<file path="config.mk">
export PLATFORM = asap7
export DESIGN_NAME = mem_access_seq
export DESIGN_NICKNAME = d
export VERILOG_FILES = /design/src/rtl/mem_access_seq.sv
export SDC_FILE = /design/constraint.sdc
export NUM_CORES = 1
export LEC_CHECK = 0
export ABC_AREA = 1
export BUFFER_PORTS_ARGS = -buffer_cell BUFx2_ASAP7_75t_R
export CAP_MARGIN = 20
export CELL_PAD_IN_SITES_DETAIL_PLACEMENT = 1
export CELL_PAD_IN_SITES_GLOBAL_PLACEMENT = 2
export CORE_ASPECT_RATIO = 2
export CORE_MARGIN = 1
export CORE_UTILIZATION = 34
export CORNER = WC
export CTS_BUF_LIST = BUFx8_ASAP7_75t_R
export DETAILED_ROUTE_END_ITERATION = 7
export GPL_TIMING_DRIVEN = 0
export HOLD_SLACK_MARGIN = 10.0
export PLACE_DENSITY_LB_ADDON = 0.1
export SLEW_MARGIN = 30
export SYNTH_ARGS = -nofsm -noshare
export SYNTH_HDL_FRONTEND = slang
export SYNTH_SLANG_ARGS = --single-unit
</file>
<file path="constraint.sdc">
# times in ps, capacitances in fF
create_clock -name clk -period 440 [get_ports clk]
set_input_delay 88 -clock clk [delete_from_list [all_inputs] [get_ports clk]]
set_output_delay 88 -clock clk [all_outputs]
set_load 2 [all_outputs]
</file>
<file path="src/rtl/mem_access_seq.sv">
// Load/store sequencer running the MOV/MFC handshake to data memory, with byte/halfword lane alignment.
// Optional WAIT watchdog enabled by defining MEM_TIMEOUT_EN.
module mem_access_seq #(
  parameter int ADDR_W  = 32,
  parameter int DATA_W  = 32,
  parameter int TIMEOUT = 15
) (
  input  logic              clk,
  input  logic              rst_n,
  input  logic              req,
  input  logic              rw,
  input  logic [1:0]        size,
  input  logic [ADDR_W-1:0] addr,
  input  logic [DATA_W-1:0] wdata,
  output logic              busy,
  output logic              done,
  output logic              err,
  output logic [DATA_W-1:0] rdata,
  output logic              mov,
  output logic              mem_rw,
  output logic [1:0]        mem_size,
  output logic [ADDR_W-1:0] mem_addr,
  output logic [DATA_W-1:0] mem_wdata,
  input  logic              mfc,
  input  logic [DATA_W-1:0] mem_rdata
);

  typedef enum logic [1:0] {IDLE, ISSUE, WAIT, DONE} state_t;

  state_t            state_q, state_d;
  logic              busy_q, busy_d, done_q, done_d, mov_q, mov_d, err_q, err_d;
  logic [DATA_W-1:0] rdata_q, rdata_d, mem_wdata_q, mem_wdata_d;
  logic              mem_rw_q, mem_rw_d;
  logic [1:0]        mem_size_q, mem_size_d;
  logic [ADDR_W-1:0] mem_addr_q, mem_addr_d;
  logic              misalign, tmo;
  logic [DATA_W-1:0] load_val, rep_wdata;

`ifdef MEM_TIMEOUT_EN
  localparam int CNT_W = $clog2(TIMEOUT + 1);
  logic [CNT_W-1:0] cnt_q, cnt_d;

  // Counter idles at zero outside WAIT, so it is already cleared on entry.
  always_comb begin
    cnt_d = '0;
    if (state_q == WAIT && !mfc) cnt_d = cnt_q + 1'b1;
  end
  assign tmo = (cnt_q == CNT_W'(TIMEOUT - 1));

  always_ff @(posedge clk or negedge rst_n) begin
    if (!rst_n) cnt_q <= '0;
    else        cnt_q <= cnt_d;
  end
`else
  assign tmo = (TIMEOUT < 0);
`endif

  always_comb begin
    misalign = (size == 2'b11) ||
               (size == 2'b01 && addr[0]) ||
               (size == 2'b10 && addr[1:0] != 2'b00);
    case (size)
      2'b00:   rep_wdata = {4{wdata[7:0]}};
      2'b01:   rep_wdata = {2{wdata[15:0]}};
      default: rep_wdata = wdata;
    endcase
  end

  always_comb begin
    load_val = mem_rdata;
    case (mem_size_q)
      2'b00: begin
        case (mem_addr_q[1:0])
          2'b00:   load_val = {24'b0, mem_rdata[7:0]};
          2'b01:   load_val = {24'b0, mem_rdata[15:8]};
          2'b10:   load_val = {24'b0, mem_rdata[23:16]};
          default: load_val = {24'b0, mem_rdata[31:24]};
        endcase
      end
      2'b01:   load_val = mem_addr_q[1] ? {16'b0, mem_rdata[31:16]} : {16'b0, mem_rdata[15:0]};
      default: load_val = mem_rdata;
    endcase
  end

  always_comb begin
    state_d     = state_q;
    err_d       = err_q;
    rdata_d     = rdata_q;
    mem_rw_d    = mem_rw_q;
    mem_size_d  = mem_size_q;
    mem_addr_d  = mem_addr_q;
    mem_wdata_d = mem_wdata_q;
    case (state_q)
      IDLE: if (req) begin
        mem_rw_d    = rw;
        mem_size_d  = size;
        mem_addr_d  = addr;
        mem_wdata_d = rep_wdata;
        err_d       = misalign;
        if (misalign) begin
          state_d = DONE;
          rdata_d = '0;
        end else begin
          state_d = ISSUE;
        end
      end
      ISSUE: state_d = WAIT;
      WAIT: begin
        // mfc on the timeout edge still completes normally
        if (mfc) begin
          state_d = DONE;
          rdata_d = mem_rw_q ? '0 : load_val;
        end else if (tmo) begin
          state_d = DONE;
          err_d   = 1'b1;
          rdata_d = '0;
        end
      end
      default: state_d = IDLE;
    endcase
    busy_d = (state_d != IDLE);
    mov_d  = (state_d == ISSUE) || (state_d == WAIT);
    done_d = (state_d == DONE);
  end

  always_ff @(posedge clk or negedge rst_n) begin
    if (!rst_n) begin
      state_q     <= IDLE;
      busy_q      <= 1'b0;
      done_q      <= 1'b0;
      mov_q       <= 1'b0;
      err_q       <= 1'b0;
      rdata_q     <= '0;
      mem_rw_q    <= 1'b0;
      mem_size_q  <= 2'b00;
      mem_addr_q  <= '0;
      mem_wdata_q <= '0;
    end else begin
      state_q     <= state_d;
      busy_q      <= busy_d;
      done_q      <= done_d;
      mov_q       <= mov_d;
      err_q       <= err_d;
      rdata_q     <= rdata_d;
      mem_rw_q    <= mem_rw_d;
      mem_size_q  <= mem_size_d;
      mem_addr_q  <= mem_addr_d;
      mem_wdata_q <= mem_wdata_d;
    end
  end

  assign busy      = busy_q;
  assign done      = done_q;
  assign mov       = mov_q;
  assign err       = err_q;
  assign rdata     = rdata_q;
  assign mem_rw    = mem_rw_q;
  assign mem_size  = mem_size_q;
  assign mem_addr  = mem_addr_q;
  assign mem_wdata = mem_wdata_q;

endmodule
</file>
==> reports/results.tsv, run 1 <==
stage	metric	value	unit
worst_setup_path	path_buf_inv	3	
timing	final.setup.worst_slack	21.65	ps
timing	worst_clock_skew	4.973	ps
routing	drt-pass1-iter-count	3	
synthesis	synth.cell_area	86.63	um^2
worst_setup_path	setup.worst_path.start	mem_size[1]$_DFFE_PN0P_	
floorplan	die_width	13.29	um
floorplan	total_core_area	251.7	um^2
timing	timing_hold_violations_final	0	
run	cap_violations	0	
worst_setup_path	timing.critical_path.max_delay_family	buffers and inverters	
outcome	outcome	finished clean	
worst_setup_path	crit_slowest_cell	DFFASRHQNx1_ASAP7_75t_R	
place	count_of_buffers_from_port_buffering	204	
clock_network	worst_skew_pair.late_latency	82	ps
cells_and_area	final_core_util	45.53	%
cells_and_area	layout_common_cells	BUFx2_ASAP7_75t_R, INVx1_ASAP7_75t_R, NAND2x1_ASAP7_75t_R, DFFASRHQNx1_ASAP7_75t_R, TIEHIx1_ASAP7_75t_R	
synthesis	yosys_most_used_dff	DFFASRHQNx1_ASAP7_75t_R	
floorplan	floorplan.die.height	24.57	um
routing	m4RoutedLength	233	um
worst_setup_path	critical_path_end_type	output pin	
synthesis	async_set_or_reset_register_ratio_after_synthesis	100.0	%
global_routing	track_usage	8.895	%
floorplan	die-area	326.5	um^2
synthesis	yosysWarnings	1	
clock_network	cts_made_buffers	9	
worst_setup_path	critical_path.cell_chain	BUFx3, INVx2, BUFx2	
place	pre_cts_slack	54.51	ps
routing	routedLengthm2	766	um
cells_and_area	combined_area_of_the_multi_input_logic_cells	36.92	um^2
place	dp_hpwl	1.917	mm
clock_network	htree_levels	3	
worst_setup_path	crit_type	reg2out	
synthesis	synth.lib_cells_used.distinct	27	
clock_network	clkSinkCount	105	
routing	remaining_drc_errors	0	
global_routing	number_of_global_route_vias_before_repair	6425	
global_routing	grt_first_pass_wirelength	3.575	mm
pwr	vdd_ir_drop_max	5.675	mV
pwr	power.leakage	1.059	uW
clock_network	clock_tree.root_cell	BUFx8_ASAP7_75t_R	
timing	period_minus_slack	418.3	ps
synthesis	yosysSeqAreaShare	45.94	%
synthesis	postSynthCellCount	652	
hold_path	worstHoldPathType	in2async	
cells_and_area	nNetsFinal	1077	
pwr	p_switching	550.8	uW
pwr	p_seq_share	33.6	%
global_routing	global_route.overflow_total	0	
timing	slew_headroom	49.47	%
routing	detail-route-antenna-nets	0	
cells_and_area	final.fill_count	1803	
pwr	cellPowerDensity	11080	nW/um^2
clock_network	clk_pin_slew	30	ps
clock_network	clock_path_buffers	2	
pwr	power	1270	uW
worst_setup_path	worstSetupStartpointType	flip-flop	
synthesis	synth.top_cells.by_area	DFFASRHQNx1_ASAP7_75t_R, NAND2x1_ASAP7_75t_R, INVx1_ASAP7_75t_R	
pwr	fraction_of_power_consumed_by_combinational_cells	54.4	%
cells_and_area	layout.area.seq	39.80	um^2
clock_network	cts_tree	built	
cells_and_area	layout.cell_area.non_filler	114.6	um^2
routing	num_vias	6437	
floorplan	placementRows	83	
worst_setup_path	worst-endpoint-required	352	ps
floorplan	floorplan.initialDensity	34.42	%
pwr	switching_share	43.38	%
cells_and_area	antenna_diode_count	0	
global_routing	grt_start_max_net_pins	44	
cells_and_area	fraction_of_layout_instances_using_a_drive_strength_above_1	28.60	%
routing	detail_route.iter0.violations	58	
synthesis	share_of_the_synthesized_area_in_the_top_cell_type	45.94	%
timing	timing.final.setup_violations	0	
pwr	share_clk_of_total_power	12.0	%
synthesis	synth_seq_cells	105	
routing	wl_m3	1.230	mm
routing	wl_per_cell	2.045	um
worst_setup_path	critical-path-max-stage-delay	98	ps
worst_setup_path	critical_path_arrival	330	ps
synthesis	synth_area_leader_cell	DFFASRHQNx1_ASAP7_75t_R	
routing	wl	2.342	mm
floorplan	pin_count	206	
routing	via_per_inst	5.622	
timing	grt_setup_unrepaired	no	
synthesis	average_cell_area_after_synthesis	0.1329	um^2
cells_and_area	syn2layout_area_growth	32.28	%
timing	timing_worst_slew_pin_value	161.7	ps
timing	clock.fmax	2.390	GHz
place	gp_routability_congestion	0.5269	
timing	whs	26.26	ps
timing	share_of_the_clock_period_used_by_the_worst_path_after_layout	95.08	%
worst_setup_path	worstPathMaxFanout	10	
place	dpl_cell_area	111.8	um^2
worst_setup_path	critical_path.reg2reg.startpoint	state_q[0]$_DFF_PN0_	
pwr	power.internal	717.9	uW
cells_and_area	leading_cell_type_in_the_layout_fill_and_taps_excluded	BUFx2_ASAP7_75t_R	
timing	slew_violations	0	
## timing repair
| action | CTS | global route |
|---|---|---|
| setup buffers | 1 | 0 |
| endpoints found under the hold margin | 29 | 0 |
| hold buffers | 1 | 0 |
| gates resized for setup | 0 | 2 |
| endpoints found under the setup margin | 1 | 1 |
## worst reg2reg max path: stages (launching register included)
cell	delay, ps
DFFASRHQNx1_ASAP7_75t_R	131
AND3x4_ASAP7_75t_R	65
AOI21x1_ASAP7_75t_R	39
BUFx3_ASAP7_75t_R	64
NAND2x1_ASAP7_75t_R	31
OAI21x1_ASAP7_75t_R	15
## final timing paths
| kind | to | slack, ps | cells after the start |
|---|---|---|---|
| setup reg to reg | rdata[4]$_DFFE_PN0P_ | 60 | 5 |
| hold / removal | rdata[19]$_DFFE_PN0P_ | 26 | 2 |
| min in group clk | mem_addr[18]$_DFFE_PN0P_ | 31 | 2 |
| hold reg to reg | mem_wdata[18]$_DFFE_PN0P_ | 83 | 1 |
| setup / recovery | mem_size[1] | 22 | 3 |
| max in group asynchronous | rdata[12]$_DFFE_PN0P_ | 254 | 4 |
## stage by stage
stage,cells,setup TNS (ps)
after floorplan,756,0
after global placement,1126,-14.98
after detailed placement,1128,0
after CTS,1146,0
after global routing,1145,0
final,1145,0
## area by class of cell
type | count | area share, %
sequential | 105 | 34.73
multi-input combinational | 366 | 32.21
timing repair buffer | 208 | 13.85
inverter | 146 | 5.674
tap | 166 | 4.224
tie | 105 | 4.008
buffer | 33 | 2.875
clock buffer | 10 | 1.527
clock inverter | 6 | 0.8906
## synth_stat cells (6+ instances only)
| library cell | count |
|---|---|
| INVx1_ASAP7_75t_R | 141 |
| NAND2x1_ASAP7_75t_R | 111 |
| DFFASRHQNx1_ASAP7_75t_R | 105 |
| NOR2x1_ASAP7_75t_R | 68 |
| AO21x1_ASAP7_75t_R | 53 |
| OAI21x1_ASAP7_75t_R | 50 |
| AND3x1_ASAP7_75t_R | 16 |
| AOI22x1_ASAP7_75t_R | 16 |
| NOR3x1_ASAP7_75t_R | 16 |
| BUFx3_ASAP7_75t_R | 13 |
| AOI21x1_ASAP7_75t_R | 11 |
| BUFx2_ASAP7_75t_R | 10 |
| OA21x2_ASAP7_75t_R | 10 |
| BUFx6f_ASAP7_75t_R | 8 |
| OAI22x1_ASAP7_75t_R | 6 |
## flip-flops by register name (all words and copies together), names as in the netlist
signal and flops:
busy 1, done 1, err 1, mem_addr 32
mem_rw 1, mem_size 2, mem_wdata 32, mov 1
rdata 32, state_q 2
## layer usage
layer,track usage [%],vias up,share of wire [%]
M1,-,2520,-
M2,16.09,3499,33
M3,19.36,310,53
M4,4.675,104,9.9
M5,3.288,4,4.7
M6,0,0,0
M7,0,-,0
## cells by family after synthesis
| group | Yosys count | synth area share, % |
|---|---|---|
| AOI/OAI and AO/OA | 146 | 18.44 |
| xor gates and xnor gates | 1 | 0.1851 |
| buffers and inverters | 180 | 11.39 |
| DFF | 105 | 45.94 |
| other | 1 | 0.05049 |
| and+or+nand+nor | 219 | 23.98 |
## power groups by stage
| stage | clock [uW] | sequential, uW | combinational, uW |
|---|---|---|---|
| after floorplan | 0 | 423 | 504 |
| after global placement | 0 | 433 | 696 |
| after detailed placement | 0 | 433 | 702 |
| after CTS | 156 | 427 | 706 |
| after global routing | 162 | 433 | 735 |
| final | 152 | 426 | 691 |
Note: power is estimated with default switching activity, not from simulation.
==> run 2: changes to the inputs <==
--- a/config.mk
+++ b/config.mk
@@ -5,14 +5,13 @@
 export SDC_FILE = /design/constraint.sdc
 export NUM_CORES = 1
 export LEC_CHECK = 0
-export ABC_AREA = 1
 export BUFFER_PORTS_ARGS = -buffer_cell BUFx2_ASAP7_75t_R
 export CAP_MARGIN = 20
 export CELL_PAD_IN_SITES_DETAIL_PLACEMENT = 1
 export CELL_PAD_IN_SITES_GLOBAL_PLACEMENT = 2
 export CORE_ASPECT_RATIO = 2
-export CORE_MARGIN = 1
-export CORE_UTILIZATION = 34
+export CORE_MARGIN = 1.2
+export CORE_UTILIZATION = 33
 export CORNER = WC
 export CTS_BUF_LIST = BUFx8_ASAP7_75t_R
 export DETAILED_ROUTE_END_ITERATION = 7
==> constraint.sdc (replaced) <==
# times in ps, capacitances in fF
create_clock -name clk -period 440 [get_ports clk]
set_input_delay 44 -clock clk [delete_from_list [all_inputs] [get_ports clk]]
set_output_delay 44 -clock clk [all_outputs]
set_load 2 [all_outputs]
==> run 2 against run 1 <==
  * Setup slack got worse by 10 ps
  * Sequential power fell by 7.3%
  * Clock power fell by 4%
  * Critical path depth rose by 4
  * Design area fell by 9.4%
  * Routed wire length fell by 0.73%
  * Via count fell by 3.9%
  * Clock skew fell by 0.25 ps
  * Non-clock buffer count rose by 17
  * Sequential share of layout area rose by 3.6 points
  * Clock-buffer cell count rose by 1
  * Sequential cell count did not move
==> reports/results.tsv, run 2 <==
stage	metric	value	unit	change
synthesis	synth_seq_cells	105		unchanged
floorplan	total_core_area	222.9	um^2	-11%
synthesis	synth_area_leader_cell	DFFASRHQNx1_ASAP7_75t_R		
pwr	p_seq_share	36.1	%	+2.5 points
synthesis	synth.top_cells.by_area	DFFASRHQNx1_ASAP7_75t_R, AO21x1_ASAP7_75t_R, INVx1_ASAP7_75t_R		
routing	wl_m3	1.231	mm	about the same
synthesis	synth_xor_xnor_area_share	0	%	-0.19 points
routing	detail-route-antenna-nets	0		unchanged
synthesis	post_synth_fa_ha_maj_area_fraction	0	%	unchanged
cells_and_area	layout.cell_area.non_filler	103.9	um^2	-9.4%
cells_and_area	fraction_of_layout_instances_using_a_drive_strength_above_1	44.05	%	+15 points
pwr	cellPowerDensity	10530	nW/um^2	-5.0%
place	gp_routability_congestion	0.5395		+2.4%
worst_setup_path	worst-endpoint-required	491	ps	+139 ps
timing	period_minus_slack	428.8	ps	+10.40 ps
floorplan	placementRows	78		-6.0%
pwr	fraction_of_power_consumed_by_combinational_cells	50.5	%	-3.9 points
worst_setup_path	worstSetupStartpointType	flip-flop		
routing	num_vias	6183		-3.9%
pwr	vdd_ir_drop_max	3.458	mV	-39%
routing	detail_route.iter0.violations	143		+150%
place	dpl_cell_area	99.96	um^2	-11%
timing	clock.fmax	2.332	GHz	-2.4%
clock_network	cts_made_buffers	9		unchanged
timing	grt_setup_unrepaired	no		
worst_setup_path	cell_depth_of_the_worst_flop_to_flop_path	7		+2
hold_path	hold_path_depth	3		
cells_and_area	final_core_util	46.61	%	+1.1 points
outcome	outcome	finished clean		
cells_and_area	antenna_diode_count	0		unchanged
cells_and_area	nNetsFinal	981		-8.9%
clock_network	worst_skew_pair.late_latency	81	ps	-2 ps
timing	slew_headroom	39.74	%	-9.7 points
timing	share_of_the_clock_period_used_by_the_worst_path_after_layout	97.44	%	+2.4 points
worst_setup_path	critical_path_end_type	flip-flop		
synthesis	synth.lib_cells_used.distinct	26		-3.7%
global_routing	number_of_global_route_vias_before_repair	6394		-0.48%
clock_network	htree_levels	3		unchanged
synthesis	synth_commonest_cells	INVx1_ASAP7_75t_R, DFFASRHQNx1_ASAP7_75t_R, AO21x1_ASAP7_75t_R		
synthesis	yosysWarnings	1		unchanged
timing	timing.final.setup_violations	0		unchanged
worst_setup_path	worstPathMaxFanout	10		unchanged
routing	drt-pass1-iter-count	4		+1
worst_setup_path	worst-r2r-setup-slack	11	ps	-49 ps
clock_network	cts_tree	built		
routing	wl	2.325	mm	-0.73%
worst_setup_path	setup.worst_path.start	state_q[0]$_DFF_PN0_		
floorplan	floorplan.die.height	23.74	um	-3.4%
place	dpl.cell_count	1002		-11%
floorplan	die_width	13.07	um	-1.6%
cells_and_area	layout_common_cells	BUFx2_ASAP7_75t_R, INVx1_ASAP7_75t_R, DFFASRHQNx1_ASAP7_75t_R, TIEHIx1_ASAP7_75t_R, AO21x1_ASAP7_75t_R		
routing	routedLengthm2	754	um	-1.6%
pwr	switching_share	36.87	%	-6.5 points
timing	timing_hold_violations_final	0		unchanged
timing	timing_worst_slew_pin_value	192.8	ps	+31.15 ps
timing	fin_setup_tns	0	ps	unchanged
synthesis	yosys_most_used_dff	DFFASRHQNx1_ASAP7_75t_R		
synthesis	synth_compound_gate_area_share	21.75	%	+3.3 points
global_routing	grt_start_max_net_pins	47		+6.8%
global_routing	grt_first_pass_wirelength	3.467	mm	-3.0%
pwr	share_clk_of_total_power	13.4	%	+1.4 points
routing	wl_per_cell	2.238	um	+9.4%
routing	remaining_drc_errors	0		unchanged
pwr	power.leakage	1.027	uW	-3.0%
routing	m4RoutedLength	230	um	-1.3%
clock_network	clkSinkCount	105		unchanged
global_routing	global_route.overflow_total	0		unchanged
synthesis	share_of_the_synthesized_area_in_the_top_cell_type	52.98	%	+7.0 points
hold_path	worstHoldPathType	in2reg		
place	dp_hpwl	1.880	mm	-1.9%
global_routing	track_usage	9.059	%	+0.16 points
timing	worst_clock_skew	4.728	ps	-0.2451 ps
hold_path	whs_endpoint	mem_addr[25]$_DFFE_PN0P_		
worst_setup_path	worstReg2RegEnd	rdata[15]$_DFFE_PN0P_		
cells_and_area	leading_cell_type_in_the_layout_fill_and_taps_excluded	BUFx2_ASAP7_75t_R		
pwr	p_switching	403.4	uW	-27%
clock_network	clock_tree.root_cell	BUFx8_ASAP7_75t_R		
pwr	power.internal	689.6	uW	-4.0%
synthesis	average_cell_area_after_synthesis	0.1402	um^2	+5.5%
synthesis	async_set_or_reset_register_ratio_after_synthesis	100.0	%	unchanged
cells_and_area	final-instance-count-excl-fill	1039		-9.3%
worst_setup_path	crit_type	reg2reg		
floorplan	floorplan.initialDensity	33.71	%	-0.71 points
synthesis	yosysSeqAreaShare	52.98	%	+7.0 points
synthesis	synth_simple_gate_area_share	15.14	%	-8.8 points
floorplan	pin_count	206		unchanged
hold_path	worst_hold_startpoint	addr[25]		
synthesis	synthMostInstantiatedCell	INVx1_ASAP7_75t_R		
worst_setup_path	critical_path.reg2reg.startpoint	state_q[0]$_DFF_PN0_		
worst_setup_path	critical_path_arrival	480	ps	+149 ps
clock_network	clock_path_buffers	2		unchanged
run	cap_violations	0		unchanged
timing	slew_violations	0		unchanged
synthesis	postSynthCellCount	536		-18%
routing	via_per_inst	5.951		+5.9%
place	count_of_buffers_from_port_buffering	204		unchanged
synthesis	synth.cell_area	75.13	um^2	-13%
cells_and_area	syn2layout_area_growth	38.27	%	
synthesis	combinational_family_with_the_most_area_after_synthesis	compound AO/OA/AOI/OAI gates		
clock_network	clk_pin_slew	29	ps	about the same
floorplan	die-area	310.2	um^2	-5.0%
-- run 2: cell type report --
cell class	count	area [um^2]
fillers	1628	119.0
flip-flops and latches	105	39.80
multi-input cells	283	27.75
repair buffers	227	17.26
inverters	116	5.103
tie cells	105	4.593
well taps	156	4.549
plain buffers	31	2.537
clock buffers	11	1.925
clock inverters	5	0.3645
-- run 2: what timing repair did --
| action | in CTS | in global routing |
|---|---|---|
| hold endpoints to repair | 35 | 9 |
| gates resized for setup | 2 | 3 |
| setup buffers | 1 | 2 |
| hold buffers | 10 | 8 |
| endpoints found under the setup margin | 9 | 15 |
-- run 2: power by group through the flow --
stage | Combinational [uW] | Sequential [uW] | Clock (uW)
finish | 552 | 395 | 146
global route | 585 | 401 | 157
CTS | 555 | 398 | 150
detailed placement | 549 | 403 | 0
global placement | 542 | 402 | 0
floorplan | 366 | 396 | 0
-- run 2: per-layer routing --
layer,vias up,global-route usage (%),share of wire (%)
M6,0,0,0
M1,2319,-,-
M5,2,3.226,4.7
M4,98,3.816,9.9
M7,-,0,0
M3,381,20.40,53
M2,3383,16.42,32
-- run 2: worst max path at each step --
stage | cells after the start | slack (ps) | to
2_1_floorplan | 5 | 42 | rdata[10]$_DFFE_PN0P_
3_3_place_gp | 8 | 5 | rdata[29]$_DFFE_PN0P_
3_5_place_dp | 7 | 0.5 | rdata[0]$_DFFE_PN0P_
4_1_cts | 5 | 6 | rdata[9]$_DFFE_PN0P_
5_1_grt | 7 | 0.5 | rdata[0]$_DFFE_PN0P_
6_report | 7 | 11 | rdata[15]$_DFFE_PN0P_
-- run 2: stage by stage --
step	setup slack (ps)	hold slack [ps]	power, uW
final	11.25	15.04	1094
after global routing	0.5163	10.03	1143
after CTS	6.088	10.30	1103
after detailed placement	0.5048	54.06	952.2
after global placement	5.346	83.42	944.4
after floorplan	41.79	15.75	761.5
-- run 2: kinds of logic after synthesis --
kind of cell           after synthesis
buffers and inverters              147
and+or+nand+nor                    128
other                                1
AOI/OAI and AO/OA                  155
DFF                                105
-- run 2: worst max-delay path, stage by stage, from the launching register on --
cell and delay (ps):
DFFASRHQNx1_ASAP7_75t_R 96, BUFx6f_ASAP7_75t_R 41, AND3x4_ASAP7_75t_R 40, AND3x1_ASAP7_75t_R 34
AOI21x1_ASAP7_75t_R 55, BUFx3_ASAP7_75t_R 60, AO221x1_ASAP7_75t_R 38, OA21x2_ASAP7_75t_R 32
==> run 3: changes to the inputs <==
--- a/config.mk
+++ b/config.mk
@@ -17,7 +17,7 @@
 export DETAILED_ROUTE_END_ITERATION = 7
 export GPL_TIMING_DRIVEN = 0
 export HOLD_SLACK_MARGIN = 10.0
-export PLACE_DENSITY_LB_ADDON = 0.1
+export PLACE_DENSITY_LB_ADDON = 0.2
 export SLEW_MARGIN = 30
 export SYNTH_ARGS = -nofsm -noshare
 export SYNTH_HDL_FRONTEND = slang
==> run 3 against run 2 <==
  * Hold slack worse by 0.63 ps
  * Routed wire length about the same
  * First-iteration DRC count up 7.7%
  * Cell count unchanged
  * Die area unchanged
  * Largest power group unchanged
==> reports/results.tsv, run 3 (same netlist as run 2, synthesis figures left out) <==
stage	metric	value	unit	change
global_routing	grt_start_max_net_pins	42		-11%
cells_and_area	layout_common_cells	BUFx2_ASAP7_75t_R, INVx1_ASAP7_75t_R, DFFASRHQNx1_ASAP7_75t_R, TIEHIx1_ASAP7_75t_R, AO21x1_ASAP7_75t_R		
routing	detail-route-antenna-nets	0		unchanged
clock_network	clock_tree.root_cell	BUFx8_ASAP7_75t_R		
routing	m4RoutedLength	219	um	-4.8%
cells_and_area	fraction_of_layout_instances_using_a_drive_strength_above_1	44.05	%	unchanged
global_routing	grt_first_pass_wirelength	3.470	mm	about the same
global_routing	global_route.overflow_total	0		unchanged
routing	wl_m3	1.217	mm	-1.1%
cells_and_area	final-instance-count-excl-fill	1039		unchanged
pwr	power.leakage	1.024	uW	-0.30%
floorplan	die_width	13.07	um	unchanged
place	gp_routability_congestion	0.5391		about the same
worst_setup_path	crit_type	reg2reg		
clock_network	clk_pin_slew	30	ps	about the same
worst_setup_path	critical_path_end_type	flip-flop		
floorplan	total_core_area	222.9	um^2	unchanged
cells_and_area	final.fill_count	1602		-1.6%
timing	worst_clock_skew	5.369	ps	+0.6411 ps
worst_setup_path	worstPathMaxFanout	10		unchanged
routing	wl	2.327	mm	about the same
routing	detail_route.iter0.violations	154		+7.7%
global_routing	number_of_global_route_vias_before_repair	6389		-0.078%
clock_network	htree_levels	3		unchanged
outcome	outcome	finished clean		
worst_setup_path	critical_path_arrival	476	ps	-4 ps
worst_setup_path	worst-endpoint-required	492	ps	about the same
routing	num_vias	6213		+0.49%
cells_and_area	layout.cell_area.non_filler	103.8	um^2	-0.11%
worst_setup_path	timing.critical_path.max_delay_family	simple AND/OR/NAND/NOR gates		
floorplan	floorplan.die.height	23.74	um	unchanged
timing	timing_worst_slew_pin_value	109.4	ps	-83.39 ps
floorplan	pin_count	206		unchanged
cells_and_area	leading_cell_type_in_the_layout_fill_and_taps_excluded	BUFx2_ASAP7_75t_R		
worst_setup_path	worstSetupStartpointType	flip-flop		
timing	timing_hold_violations_final	0		unchanged
timing	grt_setup_unrepaired	no		
cells_and_area	combined_area_of_the_multi_input_logic_cells	27.75	um^2	unchanged
hold_path	worstHoldPathType	in2reg		
worst_setup_path	crit_slowest_cell	DFFASRHQNx1_ASAP7_75t_R		
timing	period_minus_slack	424.3	ps	-4.492 ps
timing	slew_headroom	65.80	%	+26 points
routing	via_per_inst	5.980		+0.49%
place	dpl.cell_count	1002		unchanged
place	count_of_buffers_from_port_buffering	204		unchanged
place	dpl_cell_area	99.84	um^2	-0.12%
routing	drt-pass1-iter-count	3		-1
routing	wl_per_cell	2.240	um	about the same
floorplan	die-area	310.2	um^2	unchanged
clock_network	worst_skew_pair.late_latency	81	ps	about the same
timing	share_of_the_clock_period_used_by_the_worst_path_after_layout	96.42	%	-1.0 points
routing	remaining_drc_errors	0		unchanged
timing	whs	14.42	ps	-0.6263 ps
pwr	vdd_ir_drop_max	3.785	mV	+9.4%
cells_and_area	nNetsFinal	981		unchanged
timing	timing.final.setup_violations	0		unchanged
pwr	cellPowerDensity	10490	nW/um^2	-0.43%
cells_and_area	final_core_util	46.55	%	-0.052 points
place	dp_hpwl	1.913	mm	+1.7%
timing	slew_violations	0		unchanged
cells_and_area	syn2layout_area_growth	38.11	%	
worst_setup_path	critical_path.cell_chain	BUFx4f, AND3x4, AND3x1, AOI21x1, INVx3, BUFx4f, AND3x1, AO21x2		
cells_and_area	layout.area.seq	39.80	um^2	unchanged
floorplan	floorplan.initialDensity	33.71	%	unchanged
floorplan	placementRows	78		unchanged
worst_setup_path	path_buf_inv	3		+1
worst_setup_path	critical-path-max-stage-delay	88	ps	-7 ps
run	cap_violations	0		unchanged
cells_and_area	antenna_diode_count	0		unchanged
clock_network	cts_tree	built		
clock_network	clkSinkCount	105		unchanged
clock_network	clock_path_buffers	2		unchanged
clock_network	cts_made_buffers	9		unchanged
global_routing	track_usage	9.094	%	+0.035 points
timing	clock.fmax	2.357	GHz	+1.1%
routing	routedLengthm2	744	um	-1.3%
[run 3: cell types whose count changed in the layout (fill, tap and decap cells not counted), sizes merged]
cell | previous run | this run
BUF | 269 | 267
INV | 121 | 123
[run 3: path summary, 6_finish.rpt]
| kind | from | endpoint | slack [ps] | cells after the start |
|---|---|---|---|---|
| min reg2reg | mem_wdata[21]$_DFFE_PN0P_ | mem_wdata[21]$_DFFE_PN0P_ | 83 | 1 |
| max in group asynchronous | rst_n | mem_wdata[24]$_DFFE_PN0P_ | 278 | 6 |
| min in group asynchronous | rst_n | rdata[21]$_DFFE_PN0P_ | 31 | 4 |
| min | addr[13] | mem_addr[13]$_DFFE_PN0P_ | 14 | 3 |
| max | state_q[0]$_DFF_PN0_ | rdata[21]$_DFFE_PN0P_ | 16 | 8 |
| max reg2reg | state_q[0]$_DFF_PN0_ | rdata[21]$_DFFE_PN0P_ | 16 | 8 |
[run 3: routing by layer]
metal,vias to the layer above,GRT usage [%]
M7,-,0
M6,0,0
M5,2,4.087
M4,108,3.530
M3,380,20.00
M2,3404,16.58
M1,2319,-
[run 3: repair_timing]
action / CTS / global route
hold buffers: 12 / 4
endpoints found under the setup margin: 13 / 7
resized for setup: 2 / 1
hold endpoints to repair: 39 / 4
cloned: 0 / 0
setup buffers: 2 / 1
[run 3: cell type report]
cell class	count	area share, %
sequential	105	38.36
multi-input combinational	283	26.74
timing repair buffer	227	16.72
inverter	116	4.918
tie	105	4.426
tap	156	4.384
buffer	31	2.389
clock buffer	9	1.517
clock inverter	7	0.5480
[run 3: report_power, final]
group | internal, uW | switching (uW) | total (uW)
combinational | 263 | 288 | 552
clock | 60.6 | 79.2 | 140
sequential | 355 | 40.5 | 396
[run 3: tightest hold or removal path, stage by stage]
cell                delay [ps]
BUFx2_ASAP7_75t_R           23
AND2x2_ASAP7_75t_R          28
AO21x1_ASAP7_75t_R          26
[run 3: metrics by stage]
stage	total power, uW	TNS (ps)	setup WS (ps)
2_1_floorplan	761.5	0	41.79
3_3_place_gp	944.1	-5.903	-2.173
3_5_place_dp	953.0	-41.20	-7.943
4_1_cts	1097	0	0.4158
5_1_grt	1136	0	0.3945
6_report	1088	0	15.74
